File: src/rtl/bin_arb_pkg.sv
// Shared types and helpers for the bin arbiter controller.
package bin_arb_pkg;

  typedef enum logic [1:0] {
    ST_IDLE  = 2'd0,
    ST_START = 2'd1,
    ST_WAIT  = 2'd2,
    ST_RESP  = 2'd3
  } state_e;

  // Binarizer mode select encoding.
  localparam logic SEL_TRU   = 1'b0;
  localparam logic SEL_UNARY = 1'b1;

  // Requester index width; never collapses below one bit.
  function automatic int id_width(input int n);
    return (n > 1) ? $clog2(n) : 1;
  endfunction

endpackage

File: src/rtl/bin_arbiter_ctrl_rr_arbiter.sv
// Combinational round-robin arbiter: first active request at or after ptr.
module rr_arbiter import bin_arb_pkg::*; #(
  parameter int NUM_REQ = 4,
  parameter int ID_W    = id_width(NUM_REQ)
) (
  input  logic [NUM_REQ-1:0] req,
  input  logic [ID_W-1:0]    ptr,
  output logic [NUM_REQ-1:0] grant,
  output logic [ID_W-1:0]    idx,
  output logic               found
);

  int k;

  // Rotating priority search, wrapping at NUM_REQ (ptr is always < NUM_REQ).
  always_comb begin
    grant = '0;
    idx   = '0;
    found = 1'b0;
    k     = 0;
    for (int i = 0; i < NUM_REQ; i++) begin
      k = int'(ptr) + i;
      if (k >= NUM_REQ) k = k - NUM_REQ;
      if (!found && req[k]) begin
        found    = 1'b1;
        grant[k] = 1'b1;
        idx      = ID_W'(k);
      end
    end
  end

endmodule

File: src/rtl/bin_arbiter_ctrl.sv
// Shares one unary/TRU binarizer among NUM_REQ requesters, one job at a time.
// Optional macro BIN_ARB_TIMEOUT_EN adds a WAIT watchdog that returns an
// error response after TIMEOUT_CYCLES without bz_done_i.
module bin_arbiter_ctrl import bin_arb_pkg::*; #(
  parameter int NUM_REQ        = 4,
  parameter int VALUE_WIDTH    = 8,
  parameter int CMAX_WIDTH     = 3,
  parameter int BIN_WIDTH      = 16,
  parameter int TIMEOUT_CYCLES = 64
) (
  input  logic                            clk,
  input  logic                            rst_n,
  input  logic [NUM_REQ-1:0]              req_valid_i,
  output logic [NUM_REQ-1:0]              req_ready_o,
  input  logic [NUM_REQ*VALUE_WIDTH-1:0]  req_value_i,
  input  logic [NUM_REQ*CMAX_WIDTH-1:0]   req_cmax_i,
  input  logic [NUM_REQ-1:0]              req_sel_i,
  output logic                            bz_start_o,
  output logic [VALUE_WIDTH-1:0]          bz_value_o,
  output logic [CMAX_WIDTH-1:0]           bz_cmax_o,
  output logic                            bz_sel_o,
  input  logic [BIN_WIDTH-1:0]            bz_bin_i,
  input  logic [BIN_WIDTH-1:0]            bz_len_i,
  input  logic                            bz_done_i,
  output logic                            rsp_valid_o,
  input  logic                            rsp_ready_i,
  output logic [id_width(NUM_REQ)-1:0]    rsp_id_o,
  output logic [BIN_WIDTH-1:0]            rsp_bin_o,
  output logic [BIN_WIDTH-1:0]            rsp_len_o,
  output logic                            rsp_err_o,
  output logic                            busy_o
);

  localparam int ID_W = id_width(NUM_REQ);

  localparam logic [1:0] IDLE  = ST_IDLE;
  localparam logic [1:0] START = ST_START;
  localparam logic [1:0] WAIT  = ST_WAIT;
  localparam logic [1:0] RESP  = ST_RESP;

  logic [1:0]             state;
  logic [ID_W-1:0]        ptr;
  logic [NUM_REQ-1:0]     grant;
  logic [ID_W-1:0]        gnt_idx;
  logic                   gnt_any;
  logic [VALUE_WIDTH-1:0] value_q;
  logic [CMAX_WIDTH-1:0]  cmax_q;
  logic                   sel_q;
  logic [ID_W-1:0]        id_q;
  logic [BIN_WIDTH-1:0]   bin_q;
  logic [BIN_WIDTH-1:0]   len_q;

  rr_arbiter #(.NUM_REQ(NUM_REQ), .ID_W(ID_W)) u_arb (
    .req   (req_valid_i),
    .ptr   (ptr),
    .grant (grant),
    .idx   (gnt_idx),
    .found (gnt_any)
  );

`ifdef BIN_ARB_TIMEOUT_EN
  localparam int CNT_W = $clog2(TIMEOUT_CYCLES + 1);
  logic [CNT_W-1:0] wait_cnt;
  logic             err_q;
  logic             timed_out;
  assign timed_out = (wait_cnt == CNT_W'(TIMEOUT_CYCLES - 1));
`endif

  // FSM, grant pointer and latched job/response registers.
  always_ff @(posedge clk or negedge rst_n) begin
    if (!rst_n) begin
      state   <= IDLE;
      ptr     <= '0;
      value_q <= '0;
      cmax_q  <= '0;
      sel_q   <= SEL_TRU;
      id_q    <= '0;
      bin_q   <= '0;
      len_q   <= '0;
`ifdef BIN_ARB_TIMEOUT_EN
      wait_cnt <= '0;
      err_q    <= 1'b0;
`endif
    end else begin
      case (state)
        IDLE: if (gnt_any) begin
          value_q <= req_value_i[int'(gnt_idx)*VALUE_WIDTH +: VALUE_WIDTH];
          cmax_q  <= req_cmax_i[int'(gnt_idx)*CMAX_WIDTH +: CMAX_WIDTH];
          sel_q   <= req_sel_i[gnt_idx];
          id_q    <= gnt_idx;
          ptr     <= (int'(gnt_idx) == NUM_REQ - 1) ? '0 : gnt_idx + ID_W'(1);
          state   <= START;
        end
        START: begin
          state <= WAIT;
`ifdef BIN_ARB_TIMEOUT_EN
          wait_cnt <= '0;
`endif
        end
        WAIT: begin
`ifdef BIN_ARB_TIMEOUT_EN
          wait_cnt <= wait_cnt + CNT_W'(1);
`endif
          if (bz_done_i) begin
            bin_q <= bz_bin_i;
            len_q <= bz_len_i;
            state <= RESP;
`ifdef BIN_ARB_TIMEOUT_EN
            err_q <= 1'b0;
          end else if (timed_out) begin
            bin_q <= '0;
            len_q <= '0;
            err_q <= 1'b1;
            state <= RESP;
`endif
          end
        end
        RESP: if (rsp_ready_i) state <= IDLE;
        default: state <= IDLE;
      endcase
    end
  end

  // Grant is only visible while idle and out of reset.
  assign req_ready_o = (state == IDLE && rst_n) ? grant : '0;
  assign bz_start_o  = (state == START);
  assign bz_value_o  = value_q;
  assign bz_cmax_o   = cmax_q;
  assign bz_sel_o    = sel_q;
  assign rsp_valid_o = (state == RESP);
  assign rsp_id_o    = id_q;
  assign rsp_bin_o   = bin_q;
  assign rsp_len_o   = len_q;
  assign busy_o      = (state != IDLE);
`ifdef BIN_ARB_TIMEOUT_EN
  assign rsp_err_o   = err_q;
`else
  assign rsp_err_o   = 1'b0;
`endif

endmodule

File: config.mk
export PLATFORM = asap7
export DESIGN_NAME = bin_arbiter_ctrl
export DESIGN_NICKNAME = d
export VERILOG_FILES = /design/src/rtl/bin_arb_pkg.sv /design/src/rtl/bin_arbiter_ctrl_rr_arbiter.sv /design/src/rtl/bin_arbiter_ctrl.sv
export SDC_FILE = /design/constraint.sdc
export NUM_CORES = 1
export LEC_CHECK = 0
export ABC_AREA = 1
export BUFFER_PORTS_ARGS = -buffer_cell BUFx4_ASAP7_75t_R
export CAP_MARGIN = 40
export CORE_ASPECT_RATIO = 2
export CORE_MARGIN = 1
export CORE_UTILIZATION = 35
export CORNER = BC
export CTS_BUF_LIST = BUFx8_ASAP7_75t_R
export CTS_CLUSTER_SIZE = 12
export DETAILED_ROUTE_END_ITERATION = 8
export GPL_ROUTABILITY_DRIVEN = 0
export PLACE_DENSITY = 0.61
export SLEW_MARGIN = 20
export SYNTH_ARGS = -nofsm -noshare
export SYNTH_HDL_FRONTEND = slang
export SYNTH_SLANG_ARGS = --single-unit
File: constraint.sdc
# times in ps, capacitances in fF
create_clock -name clk -period 460 [get_ports clk]
set_input_delay 92 -clock clk [delete_from_list [all_inputs] [get_ports clk]]
set_output_delay 92 -clock clk [all_outputs]
set_load 1 [all_outputs]
### Word level (Yosys, flattened, before mapping)

Index checks and enable logic that the tools add are counted.
Widths: inputs -> output; s select.

* $add $sub $neg: 8
* multipliers: 1
* order comparisons: 13
* eq/ne operators: 7
* shift operators: 2
* mux-type cells: 44
* bitwise operators: 3
* reductions and logical operators: 16

Operators with widths (count)
* $ge 32x1->1 const B: 4
* $lt 32x4->1 const B: 4
* $mux 32: 4
* $ge 32x4->1 const B: 3
* $sub 32x4->32 const B: 3
* $shiftx 32x6->8: 1
* $mux 4: 5
* $mux 1: 17
* $mux 2: 8
* $or 4x4->4: 3
* $shiftx 12x5->3: 1
* $bmux 1 s2: 5
* $demux 1 s2: 4
* $logic_and 1x1->1: 8
* $pmux 2 s4: 1
* $add 2x2->3 const B: 2
* $eq 2x1->1 const B: 2
* $eq 2x2->1 const B: 2
* $mul 2x2->4 const B: 1
* $ne 2x2->1 const B: 2
* $reduce_and 2->1: 2
* $sub 2x3->4 const B: 1
* $add 2x1->3 const B: 1
* $ge 2x3->1 const B: 1
* other kinds (7): 9

* flip-flop bits (word level): 50
* output and inout port bits: 54
* logic and storage cells: 102

### Depth between registers and ports, before layout

Gate-level depths: netlist of the first run.

* depth after elaboration: 17
* mapped depth: 14

### Cells and area by module

Synthesis of the first run repeated with hierarchy kept, for this count alone.

* cells, all modules: 383
* area total of the unflattened synthesis: 49.878 µm²

Modules (own cells, without submodules)
* bin_arbiter_ctrl: instances 1, cells each 303, area an instance 41.130 µm², seq. area each 18.954 µm²
* rr_arbiter: instances 1, cells each 80, area an instance 8.748 µm², seq. area each 0.000 µm²

### Least setup slack after synthesis of the first run

Ideal clock, no wire load.

* path type: input-to-output
* start point: in req_valid_i[1]
* end point: out req_ready_o[3]
* arrival: 250.0 ps
* path slack: 118.0 ps
* stages: 9
* cell sequence: NOR2x1 > NOR2x1 > NOR2x1 > OAI21x1 > NOR2x1 > AOI21x1 > NOR2x1 > BUFx3 > AND2x2

* word-level cells in the longest chain between the ends: 14

RTL lines
* from (decl): RTL line bin_arbiter_ctrl.sv:13 `input logic [NUM_REQ-1:0] req_valid_i,`
* $bmux 1 s2: RTL line bin_arbiter_ctrl_rr_arbiter.sv:24 `if (!found && req[k]) begin`
* $mux 1 (implied by the code) (2 in series): RTL line bin_arbiter_ctrl_rr_arbiter.sv:24
* $mux 1: RTL line bin_arbiter_ctrl_rr_arbiter.sv:24
* $logic_not 1->1: RTL line bin_arbiter_ctrl_rr_arbiter.sv:24
* $logic_and 1x1->1: RTL line bin_arbiter_ctrl_rr_arbiter.sv:24
* $mux 1: RTL line bin_arbiter_ctrl_rr_arbiter.sv:24
* $logic_not 1->1: RTL line bin_arbiter_ctrl_rr_arbiter.sv:24
* $logic_and 1x1->1: RTL line bin_arbiter_ctrl_rr_arbiter.sv:24
* $mux 1: RTL line bin_arbiter_ctrl_rr_arbiter.sv:24
* $logic_not 1->1: RTL line bin_arbiter_ctrl_rr_arbiter.sv:24
* $logic_and 1x1->1: RTL line bin_arbiter_ctrl_rr_arbiter.sv:24
* $mux 4 (*): RTL line bin_arbiter_ctrl_rr_arbiter.sv:24
* $mux 4 (*): RTL line bin_arbiter_ctrl.sv:125 `assign req_ready_o = (state == IDLE && rst_n) ? grant : '0;`
* to (decl): RTL line bin_arbiter_ctrl.sv:14 `output logic [NUM_REQ-1:0] req_ready_o,`

Mark *: on every way between the ends. The rest lies on a longest branch, timed or not. The select of a mux whose other input is x is not followed.

### Worst setup path in the final report of the first run

* start point: reg ptr[0]
* end point: out req_ready_o[3]

* word-level cells in the longest chain between the ends: 16

RTL lines
* from (decl): RTL line bin_arbiter_ctrl.sv:42 `logic [ID_W-1:0] ptr;`
* from (signal assigned): RTL line bin_arbiter_ctrl.sv:91 `ptr <= (int'(gnt_idx) == NUM_REQ - 1) ? '0 : gnt_idx + ID_W'(1);`
* parallel branches: the longest is 14 deep, another holds $sub 32x4->32
* $mux 4 (*): RTL line bin_arbiter_ctrl_rr_arbiter.sv:24
* $mux 4 (*): RTL line bin_arbiter_ctrl.sv:125

Mark *: on every way between the ends. The select of a mux whose other input is x is not followed.

==> impl_results.md, run 1 <==
- Endpoint arrival time on the critical path: 315 ps
- Hold_buf cts: 0
- DP HPWL: 835 µm
- Max-cap violations: 0
- All-Layer GR Usage: 6.91%
- Sequential area share after synthesis: 39.4%
- Clock skew: 1.75 ps
- Row cnt: 61
- Worst-Skew Late Latency: 37 ps
- Busiest grt layer: M2
- Post-Layout Cell Count: 693
- Die Width: 10.3 µm
- Crit end category: output port
- Critical path's slowest cell: DFFASRHQNx1
- Vias in the first global route: 3644
- CP Max Fanout: 10
- Power per cell area: 20500 nW/µm²
- H-tree levels: 2
- M2 usage: 15.7%
- Slew Viols, Final: 0
- Post_cts resized: 0
- Worst-Margin Slew: 101 ps
- Sequence of cells on the critical path: BUFx3 > XOR2x2 > NOR2x1 > OAI21x1 > NOR2x1 > AOI21x1 > NOR2x1 > AND2x2 > BUFx4
- Hold Fails Final Rpt: 0
- Tmin final: 407 ps
- TritonCTS clock tree: built
- Total power: 1.41 mW
- Clock Tree Root: BUFx8
- Leakage power: 35.2 nW
- Die height: 18.6 µm
- Largest net degree at the start of global routing: 52
- Nets: 658
- Layout cell share with drive strength beyond 1: 32.4%
- Crit start category: register
- Setup_tns: 0 ps
- DR vias/cell: 5.27
- Mapped Area: 48.1 µm²
- Initial DRC Count: 36
- Antenna Nets Post-Route: 0
- Cells after Synth: 384
- IO buf count: 140
- # setup viols final: 0
- Cell mode on critical path: NOR2x1
- DR WL/cell: 1.52 µm
- Max clock buf depth: 2
- Ys Warns: 1
- Core Util, Final: 50.8%
- CP max stage delay: 64 ps
- Distinct cells, synth: 27
- CTS Buf Count: 5
- DR DRC count: 0
- Die area: 191 µm²
- Mean Syn Cell Area: 0.125 µm²
- First-pass GRT wire length: 1720 µm
- Total gr overflow: 0
- Total Wirelength: 1050 µm
- Highest Clock Rate: 2450 MHz
- Clock-pin slew on the worst setup and hold paths: 14 ps
- GR Util M3: 12.5%
- Boundary Pins: 142
- Max IR drop VDD: 6070 µV
- ANT cells: 0
- Final period util: 88.6%
- Crit path kind: register to output port
- Setup Fix Bufs, Post-CTS: 0
- Core Footprint: 135 µm²
- Rel. slew slack: 68.5%
- Hold_ws: 40.4 ps
- Clock Sinks: 50
- RSZ-0062 raised after global routing: false
- Area grow syn2layout: 42.9%
- Grt M4 use: 2.08%
- Initial Util: 35.6%
- Inst Count DP: 685
- Worst EP required: 368 ps
- Status: finished clean
- Pre-antenna DRT Iters: 3
- Hold Crit Class: register to register
- Via count: 3652
- Synthesized flop and latch total: 50
[per-layer routing]
layer | share of wire (%) | wire, µm
M7 | 0 | 0
M6 | 0 | 0
M5 | 8.6 | 91
M4 | 7.3 | 77
M3 | 44 | 460
M2 | 40 | 423
[sequential cells by signal, summed over array words and instances (netlist names)]
name and cells:
bz_sel_o 1, rsp_id_o 2, rsp_len_o 16, state 2, ptr 2, bz_value_o 8
rsp_bin_o 16, bz_cmax_o 3
[per-stage QoR]
| step | area [µm²] | setup slack (ps) |
|---|---|---|
| after global routing | 68.7 | 40.6 |
| final | 68.7 | 52.7 |
| after detailed placement | 67.5 | 86.2 |
| after global placement | 66.9 | 87.5 |
| after CTS | 68.7 | 50.7 |
| after floorplan | 50.2 | 118 |
[critical path, delay by kind of cell (launching register included)]
family / cells / cell delay [ps]
flip-flops: 1 / 64
AND/OR/NAND/NOR: 4 / 67
AO/OA/AOI/OAI: 2 / 57
buffers and inverters: 2 / 50
XOR/XNOR: 1 / 35
[area by class of cell]
cell class,count,area (µm²)
clock inverter,2,0.190
tie,51,2.23
tap,122,3.56
fill,784,66.5
multi-input combinational,245,24.2
clock buffer,6,1.05
sequential,50,19.0
timing repair buffer,149,15.5
inverter,68,3.05
[synth_stat cells]
cell          n  area (µm²)
INVx4         1      0.0875
BUFx2        11       0.802
NOR3x1       10        1.60
INVx1        66        2.89
DFFASRHQNx1  50        19.0
BUFx6f        2       0.292
XNOR2x2       1       0.160
OA21x2        2       0.204
NOR2x2        1       0.146
NAND2x1      45        3.94
AND2x2       15        1.31
NOR2x1       69        6.04
OR2x2         2       0.175
AO221x1       1       0.146
BUFx3         5       0.437
OAI21x1       9        1.05
AOI21x1      42        4.90
TIEHIx1       1      0.0437
AND3x1        5       0.437
AO21x1       38        3.32
AND2x4        1       0.146
TIELOx1       1      0.0437
NAND2x2       2       0.292
XOR2x2        1       0.160
INVx3         1      0.0729
BUFx12f       1       0.262
NAND3x1       1       0.160
[power by group]
| group | total [mW] | switching, mW | internal [mW] |
|---|---|---|---|
| Combinational | 0.944 | 0.518 | 0.426 |
| Clock | 0.121 | 0.0582 | 0.0623 |
| Sequential | 0.346 | 0.0616 | 0.285 |
[logic make-up (layout without fill, tap and decap cells)]
family	Yosys count	in the layout	synth area share, %
compound gates	92	92	20.0
xor+xnor	2	2	0.667
buf+inv	87	225	10.1
flops	50	50	39.4
other cells	2	51	0.182
simple gates	151	151	29.6
[worst paths after layout]
| kind | end | depth (start not counted) | slack [ps] | from |
|---|---|---|---|---|
| setup / recovery | req_ready_o[3] | 9 | 53 | ptr[0] |
| hold / removal | rsp_id_o[0] | 1 | 40 | rsp_id_o[0] |
| setup reg to reg | bz_cmax_o[0] | 11 | 147 | ptr[0] |
| hold reg to reg | rsp_id_o[0] | 1 | 40 | rsp_id_o[0] |
| max in group asynchronous | bz_value_o[2] | 1 | 365 | rst_n |
| min in group asynchronous | rsp_bin_o[2] | 1 | 68 | rst_n |
[placed cells by master, fill, tap and decap left out, drive strengths merged]
cell       netlist  final
TIELO            1      1
AND3             5      5
INV             68     70
OA21             2      2
BUF             19    155
XOR2             1      1
AO221            1      1
OAI21            9      9
NAND2           47     47
DFFASRHQN       50     50
TIEHI            1     50
NAND3            1      1
OR2              2      2
NOR2            70     70
AND2            16     16
AO21            38     38
NOR3            10     10
XNOR2            1      1
AOI21           42     42
Note: power is estimated with default switching activity, not from simulation.
==> run 2: changes to the inputs <==
Settings changed: ABC_AREA 1 to not set, PLACE_DENSITY 0.61 to 0.63.
==> run 2 against run 1 <==
Non-clock buffer count fell by 6; sequential power barely moved; synthesized cell count fell by 23%; core utilization rose by 1.9 points; total power fell by 31%; combinational power fell by 45%.
==> impl_results.md, run 2 <==
- Crit end category: output port
- Hold_ws: 50.0 ps (+9.56 ps)
- Total gr overflow: 0 (unchanged)
- Distinct cells, synth: 27 (unchanged)
- Synth Flop Type: DFFASRHQNx1
- DP HPWL: 746 µm (-11%)
- Worst Setup SP: ptr[1]
- Via count: 3389 (-7.2%)
- Ys Warns: 1 (unchanged)
- Endpoint arrival time on the critical path: 253 ps (-62 ps)
- Worst Hold Launch: rsp_id_o[0]
- Rel. slew slack: 62.8% (-5.7 points)
- Die height: 17.2 µm (-7.3%)
- CP Max Fanout: 25 (+15)
- Clock Sinks: 50 (unchanged)
- Final period util: 75.0% (-14 points)
- H-tree levels: 2 (unchanged)
- Post_cts resized: 0 (unchanged)
- Nets: 563 (-14%)
- Status: finished clean
- Max clock buf depth: 2 (unchanged)
- # setup viols final: 0 (unchanged)
- Leakage power: 30.4 nW (-14%)
- CTS Buf Count: 5 (unchanged)
- Critical path's slowest cell: DFFASRHQNx1
- Max-cap violations: 0 (unchanged)
- Reg2Reg Depth: 5 (-6)
- DR WL/cell: 1.66 µm (+9.4%)
- Worst-Skew Late Latency: 37 ps (about the same)
- Core Footprint: 114 µm² (-15%)
- Total Wirelength: 977 µm (-7.2%)
- Crit path kind: register to output port
- RSZ-0062 raised after global routing: false
- Synth area leaders: DFFASRHQNx1 47%, AO221x1 9.0%, AO21x1 7.8%
- DR vias/cell: 5.76 (+9.4%)
- Top cells by count, synth: 56 x INVx1, 50 x DFFASRHQNx1, 36 x AO21x1, 35 x NOR2x1, 27 x AND2x2
- TritonCTS clock tree: built
- Most frequent cells in the layout: 140 x BUFx4, 58 x INVx1, 50 x DFFASRHQNx1, 50 x TIEHIx1, 36 x AO21x1
- Area grow syn2layout: 48.8%
- ANT cells: 0 (unchanged)
- Hold Crit Class: register to register
- Mean Syn Cell Area: 0.137 µm² (+9.7%)
- Row cnt: 56 (-8.2%)
- Power per cell area: 16100 nW/µm² (-21%)
- Layout cell share with drive strength beyond 1: 41.6% (+9.2 points)
- IO buf count: 140 (unchanged)
- R2r startpoint: ptr[1]
- Mapped Area: 40.5 µm² (-16%)
- Clock Tree Root: BUFx8
- Most common cell after layout, fill and taps aside: BUFx4
- Cells after Synth: 295 (-23%)
- Hold Fails Final Rpt: 0 (unchanged)
- Worst-Margin Slew: 119 ps (+18.3 ps)
- Worst Hold Depth: 2 (+1)
- Filler cell count: 654 (-17%)
- DR DRC count: 0 (unchanged)
- Setup Fix Bufs, Post-CTS: 0 (unchanged)
- Clock skew: 2.14 ps (+0.389 ps)
- Sequential area share after synthesis: 46.8% (+7.4 points)
- Highest Clock Rate: 2900 MHz (+18%)
- Clock-pin slew on the worst setup and hold paths: 14 ps (about the same)
- Largest area contributor in the netlist: DFFASRHQNx1
- Max IR drop VDD: 3580 µV (-41%)
- All-Layer GR Usage: 7.28% (+0.38 points)
- First-pass GRT wire length: 1540 µm (-11%)
- Sequence of cells on the critical path: INVx1 > AO21x1 > AOI22x1 > BUFx3 > AND2x2 > AND3x1 > BUFx4
- Die area: 165 µm² (-13%)
- Initial Util: 35.4% (-0.12 points)
- Async S/R FF share, synth: 100% (unchanged)
- Synthesized flop and latch total: 50 (unchanged)
- Crit start category: register
- Boundary Pins: 142 (unchanged)
- Setup_tns: 0 ps (unchanged)
- Die Width: 9.61 µm (-6.6%)
- Antenna Nets Post-Route: 0 (unchanged)
- Worst EP required: 368 ps (about the same)
- CP max stage delay: 66 ps (+2 ps)
- Hold_buf cts: 0 (unchanged)
- Largest net degree at the start of global routing: 52 (unchanged)
- Most frequent cell after synthesis: INVx1
- Vias in the first global route: 3208 (-12%)
- Tmin final: 345 ps (-62.2 ps)
- Initial DRC Count: 131 (+260%)
- Core Util, Final: 52.7% (+1.9 points)
- Slew Viols, Final: 0 (unchanged)
- Synth top area share: 46.8% (+7.4 points)
- Pre-antenna DRT Iters: 4 (+1)
[run 2: changes by cell type after synthesis, moves of 10 or more]
cell,previous run,this run
AO221x1,1,25
NAND2x1,45,2
OA211x2,0,12
INVx1,66,56
AND2x2,15,27
NOR2x1,69,35
AOI21x1,42,2
[run 2: logic make-up (layout without fill, tap and decap cells)]
| family | Yosys count | after routing | synth area share [%] |
|---|---|---|---|
| buffers and inverters | 75 | 207 | 10.3 |
| AOI/OAI and AO/OA | 83 | 83 | 23.5 |
| other | 2 | 51 | 0.216 |
| and+or+nand+nor | 84 | 84 | 18.8 |
| xor gates and xnor gates | 1 | 1 | 0.432 |
| DFF | 50 | 50 | 46.8 |
[run 2: worst paths after layout]
check | endpoint | slack, ps
min | rsp_id_o[0] | 50
max in group asynchronous | bz_value_o[1] | 359
min reg2reg | rsp_id_o[0] | 50
min in group asynchronous | rsp_len_o[9] | 65
max reg2reg | bz_value_o[6] | 230
max | req_ready_o[1] | 115
[run 2: per-stage QoR]
stage          setup WS, ps  area (µm²)  instances  total power, mW
2_1_floorplan           168        42.6        344            0.676
3_3_place_gp            123        58.6        578            0.861
3_5_place_dp            120        59.2        580            0.872
4_1_cts                 120        60.3        588            0.979
5_1_grt                 107        60.3        588             1.01
6_report                115        60.3        588            0.972
[run 2: critical path: cells and delay by family (launching register included)]
| family | cells | cell delay, ps |
|---|---|---|
| buffers and inverters | 3 | 69 |
| DFF | 1 | 66 |
| and+or+nand+nor | 2 | 38 |
| AOI/OAI and AO/OA | 2 | 35 |
[run 2: power by group]
group | total, mW | switching (mW) | internal [mW]
logic | 0.519 | 0.208 | 0.311
clock network | 0.106 | 0.0544 | 0.0516
registers | 0.346 | 0.0595 | 0.287
[run 2: area by class of cell]
class | count | area (µm²) | share of cell area [%]
sequential | 50 | 19.0 | 31.4
multi-input combinational | 168 | 17.3 | 28.7
timing repair buffer | 143 | 15.0 | 24.9
tap | 112 | 3.27 | 5.42
inverter | 56 | 2.45 | 4.06
tie | 51 | 2.23 | 3.70
clock buffer | 5 | 0.875 | 1.45
clock inverter | 3 | 0.160 | 0.266
[run 2: routing by layer]
layer | vias up | routed length (µm) | global-route usage (%) | part of all wire (%)
M4 | 47 | 144 | 4.02 | 15
M6 | 0 | 0 | 0 | 0
M1 | 1286 | - | - | -
M3 | 265 | 399 | 12.2 | 41
M7 | - | 0 | 0 | 0
M2 | 1791 | 388 | 17.6 | 40
M5 | 0 | 45 | 2.74 | 4.6
==> run 3: changes to the inputs <==
Settings changed: PLACE_DENSITY 0.63 to 0.65.
Clock period 460 ps to 300 ps, I/O delays scaled along.
==> run 3 against run 2 <==
Non-clock buffer count up 2; clock-buffer cell count unchanged; total power grew 52%; highest routed layer unchanged.
==> impl_results.md, run 3 (synthesis results as in run 2) <==
- Clock Tree Root: BUFx8
- DR vias/cell: 5.63 (-2.4%)
- PnR worst setup slack: 16.9 ps (-97.9 ps)
- Area grow syn2layout: 48.3%
- Setup Fix Bufs, Post-CTS: 0 (unchanged)
- Clock skew: 1.48 ps (-0.661 ps)
- Vias in the first global route: 3163 (-1.4%)
- Most common cell after layout, fill and taps aside: BUFx4
- Worst-Skew Late Latency: 37 ps (about the same)
- Antenna Nets Post-Route: 0 (unchanged)
- Power per cell area: 24600 nW/µm² (+53%)
- Core Footprint: 114 µm² (unchanged)
- Initial DRC Count: 92 (-30%)
- RSZ-0062 raised after global routing: false
- First-pass GRT wire length: 1550 µm (+1.2%)
- Die area: 165 µm² (unchanged)
- Max IR drop VDD: 5240 µV (+46%)
- Most frequent cells in the layout: 140 x BUFx4, 57 x INVx1, 50 x DFFASRHQNx1, 50 x TIEHIx1, 36 x AO21x1
- TritonCTS clock tree: built
- Post_cts resized: 0 (unchanged)
- Hold Crit Class: input pin to register
- Rel. slew slack: 65.5% (+2.6 points)
- Hold Fails Final Rpt: 0 (unchanged)
- Highest Clock Rate: 3530 MHz
- Initial Util: 35.4% (unchanged)
- Nets: 565 (+0.36%)
- # setup viols final: 0 (unchanged)
- Clock-pin slew on the worst setup and hold paths: 13 ps (about the same)
- Total Wirelength: 997 µm (+2.0%)
- DR WL/cell: 1.69 µm (+1.7%)
- Final period util: 94.4%
- Crit start category: register
- Crit end category: output port
- Crit path kind: register to output port
- CTS Buf Count: 5 (unchanged)
- Max clock buf depth: 2 (unchanged)
- DP HPWL: 755 µm (+1.2%)
- Endpoint arrival time on the critical path: 223 ps (-30 ps)
- Slew Viols, Final: 0 (unchanged)
- Layout cell share with drive strength beyond 1: 42.1% (+0.45 points)
- Die height: 17.2 µm (unchanged)
- Die Width: 9.61 µm (unchanged)
- Boundary Pins: 142 (unchanged)
- Dpl ws: 53.1 ps (-67.1 ps)
- H-tree levels: 2 (unchanged)
- Pre-antenna DRT Iters: 4 (unchanged)
- All-Layer GR Usage: 7.37% (+0.085 points)
- Status: finished clean
- Row cnt: 56 (unchanged)
- Max-cap violations: 0 (unchanged)
- DR DRC count: 0 (unchanged)
- Tmin final: 283 ps
- Worst EP required: 240 ps (-128 ps)
- IO buf count: 140 (unchanged)
- Clock Sinks: 50 (unchanged)
- Hold_buf cts: 0 (unchanged)
- Largest net degree at the start of global routing: 57 (+9.6%)
- ANT cells: 0 (unchanged)
- Via count: 3319 (-2.1%)
- Setup_tns: 0 ps (unchanged)
- Leakage power: 30.2 nW (-0.82%)
- CP Max Fanout: 9 (-64%)
- Worst-Margin Slew: 111 ps (-8.47 ps)
- Total gr overflow: 0 (unchanged)
run 3: cell types whose count changed in the layout (fill, tap and decap cells not counted):
cell | before | now
BUFx16f | 2 | 0
INVx4 | 0 | 1
BUFx3 | 1 | 4
INVx1 | 58 | 57
BUFx6f | 0 | 1
run 3: worst paths after layout:
check	startpoint	to	slack (ps)	cells past startpoint
max	ptr[0]	req_ready_o[1]	17	6
min	rsp_ready_i	state[1]	33	2
max reg2reg	ptr[1]	bz_value_o[1]	68	6
min reg2reg	rsp_id_o[0]	rsp_id_o[0]	49	2
max in group asynchronous	rst_n	bz_value_o[4]	220	2
min in group asynchronous	rst_n	rsp_len_o[10]	58	2
run 3: routing by layer:
layer	wire [µm]	vias to the layer above	track usage, %	share of wire [%]
M2	367	1716	17.2	37
M7	0	-	0	0
M1	-	1290	-	-
M5	53	0	3.26	5.3
M3	413	260	12.4	41
M6	0	0	0	0
M4	163	53	4.20	16
run 3: report_power, final:
part | internal [mW] | switching, mW | leakage (nW) | total (mW)
clock network | 0.0804 | 0.0851 | 0.892 | 0.165
logic | 0.466 | 0.318 | 23.4 | 0.785
registers | 0.440 | 0.0900 | 5.87 | 0.530
run 3: stage by stage:
stage / util, % / instance area (µm²) / cells / total power, mW / hold WS, ps
after detailed placement: 51.6 / 59.0 / 582 / 1.33 / 48.3
after floorplan: - / 42.6 / 344 / 1.04 / 43.1
final: 52.6 / 60.1 / 590 / 1.48 / 33.1
after global placement: 51.6 / 59.0 / 582 / 1.32 / 49.2
after CTS: 52.6 / 60.1 / 590 / 1.49 / 32.2
after global routing: 52.6 / 60.1 / 590 / 1.54 / 31.7
run 3: layout make-up:
| class | instances | area (µm²) |
|---|---|---|
| tie | 51 | 2.23 |
| inverter | 56 | 2.45 |
| clock buffer | 5 | 0.875 |
| multi-input combinational | 168 | 17.3 |
| fill | 657 | 54.2 |
| clock inverter | 3 | 0.204 |
| sequential | 50 | 19.0 |
| tap | 112 | 3.27 |
| timing repair buffer | 145 | 14.8 |
run 3: critical path, cell delays in order (launching register included):
cell	delay [ps]
DFFASRHQNx1	67
AND3x2	33
NOR3x1	15
AND3x1	24
INVx1	9
AND3x1	18
BUFx4	18
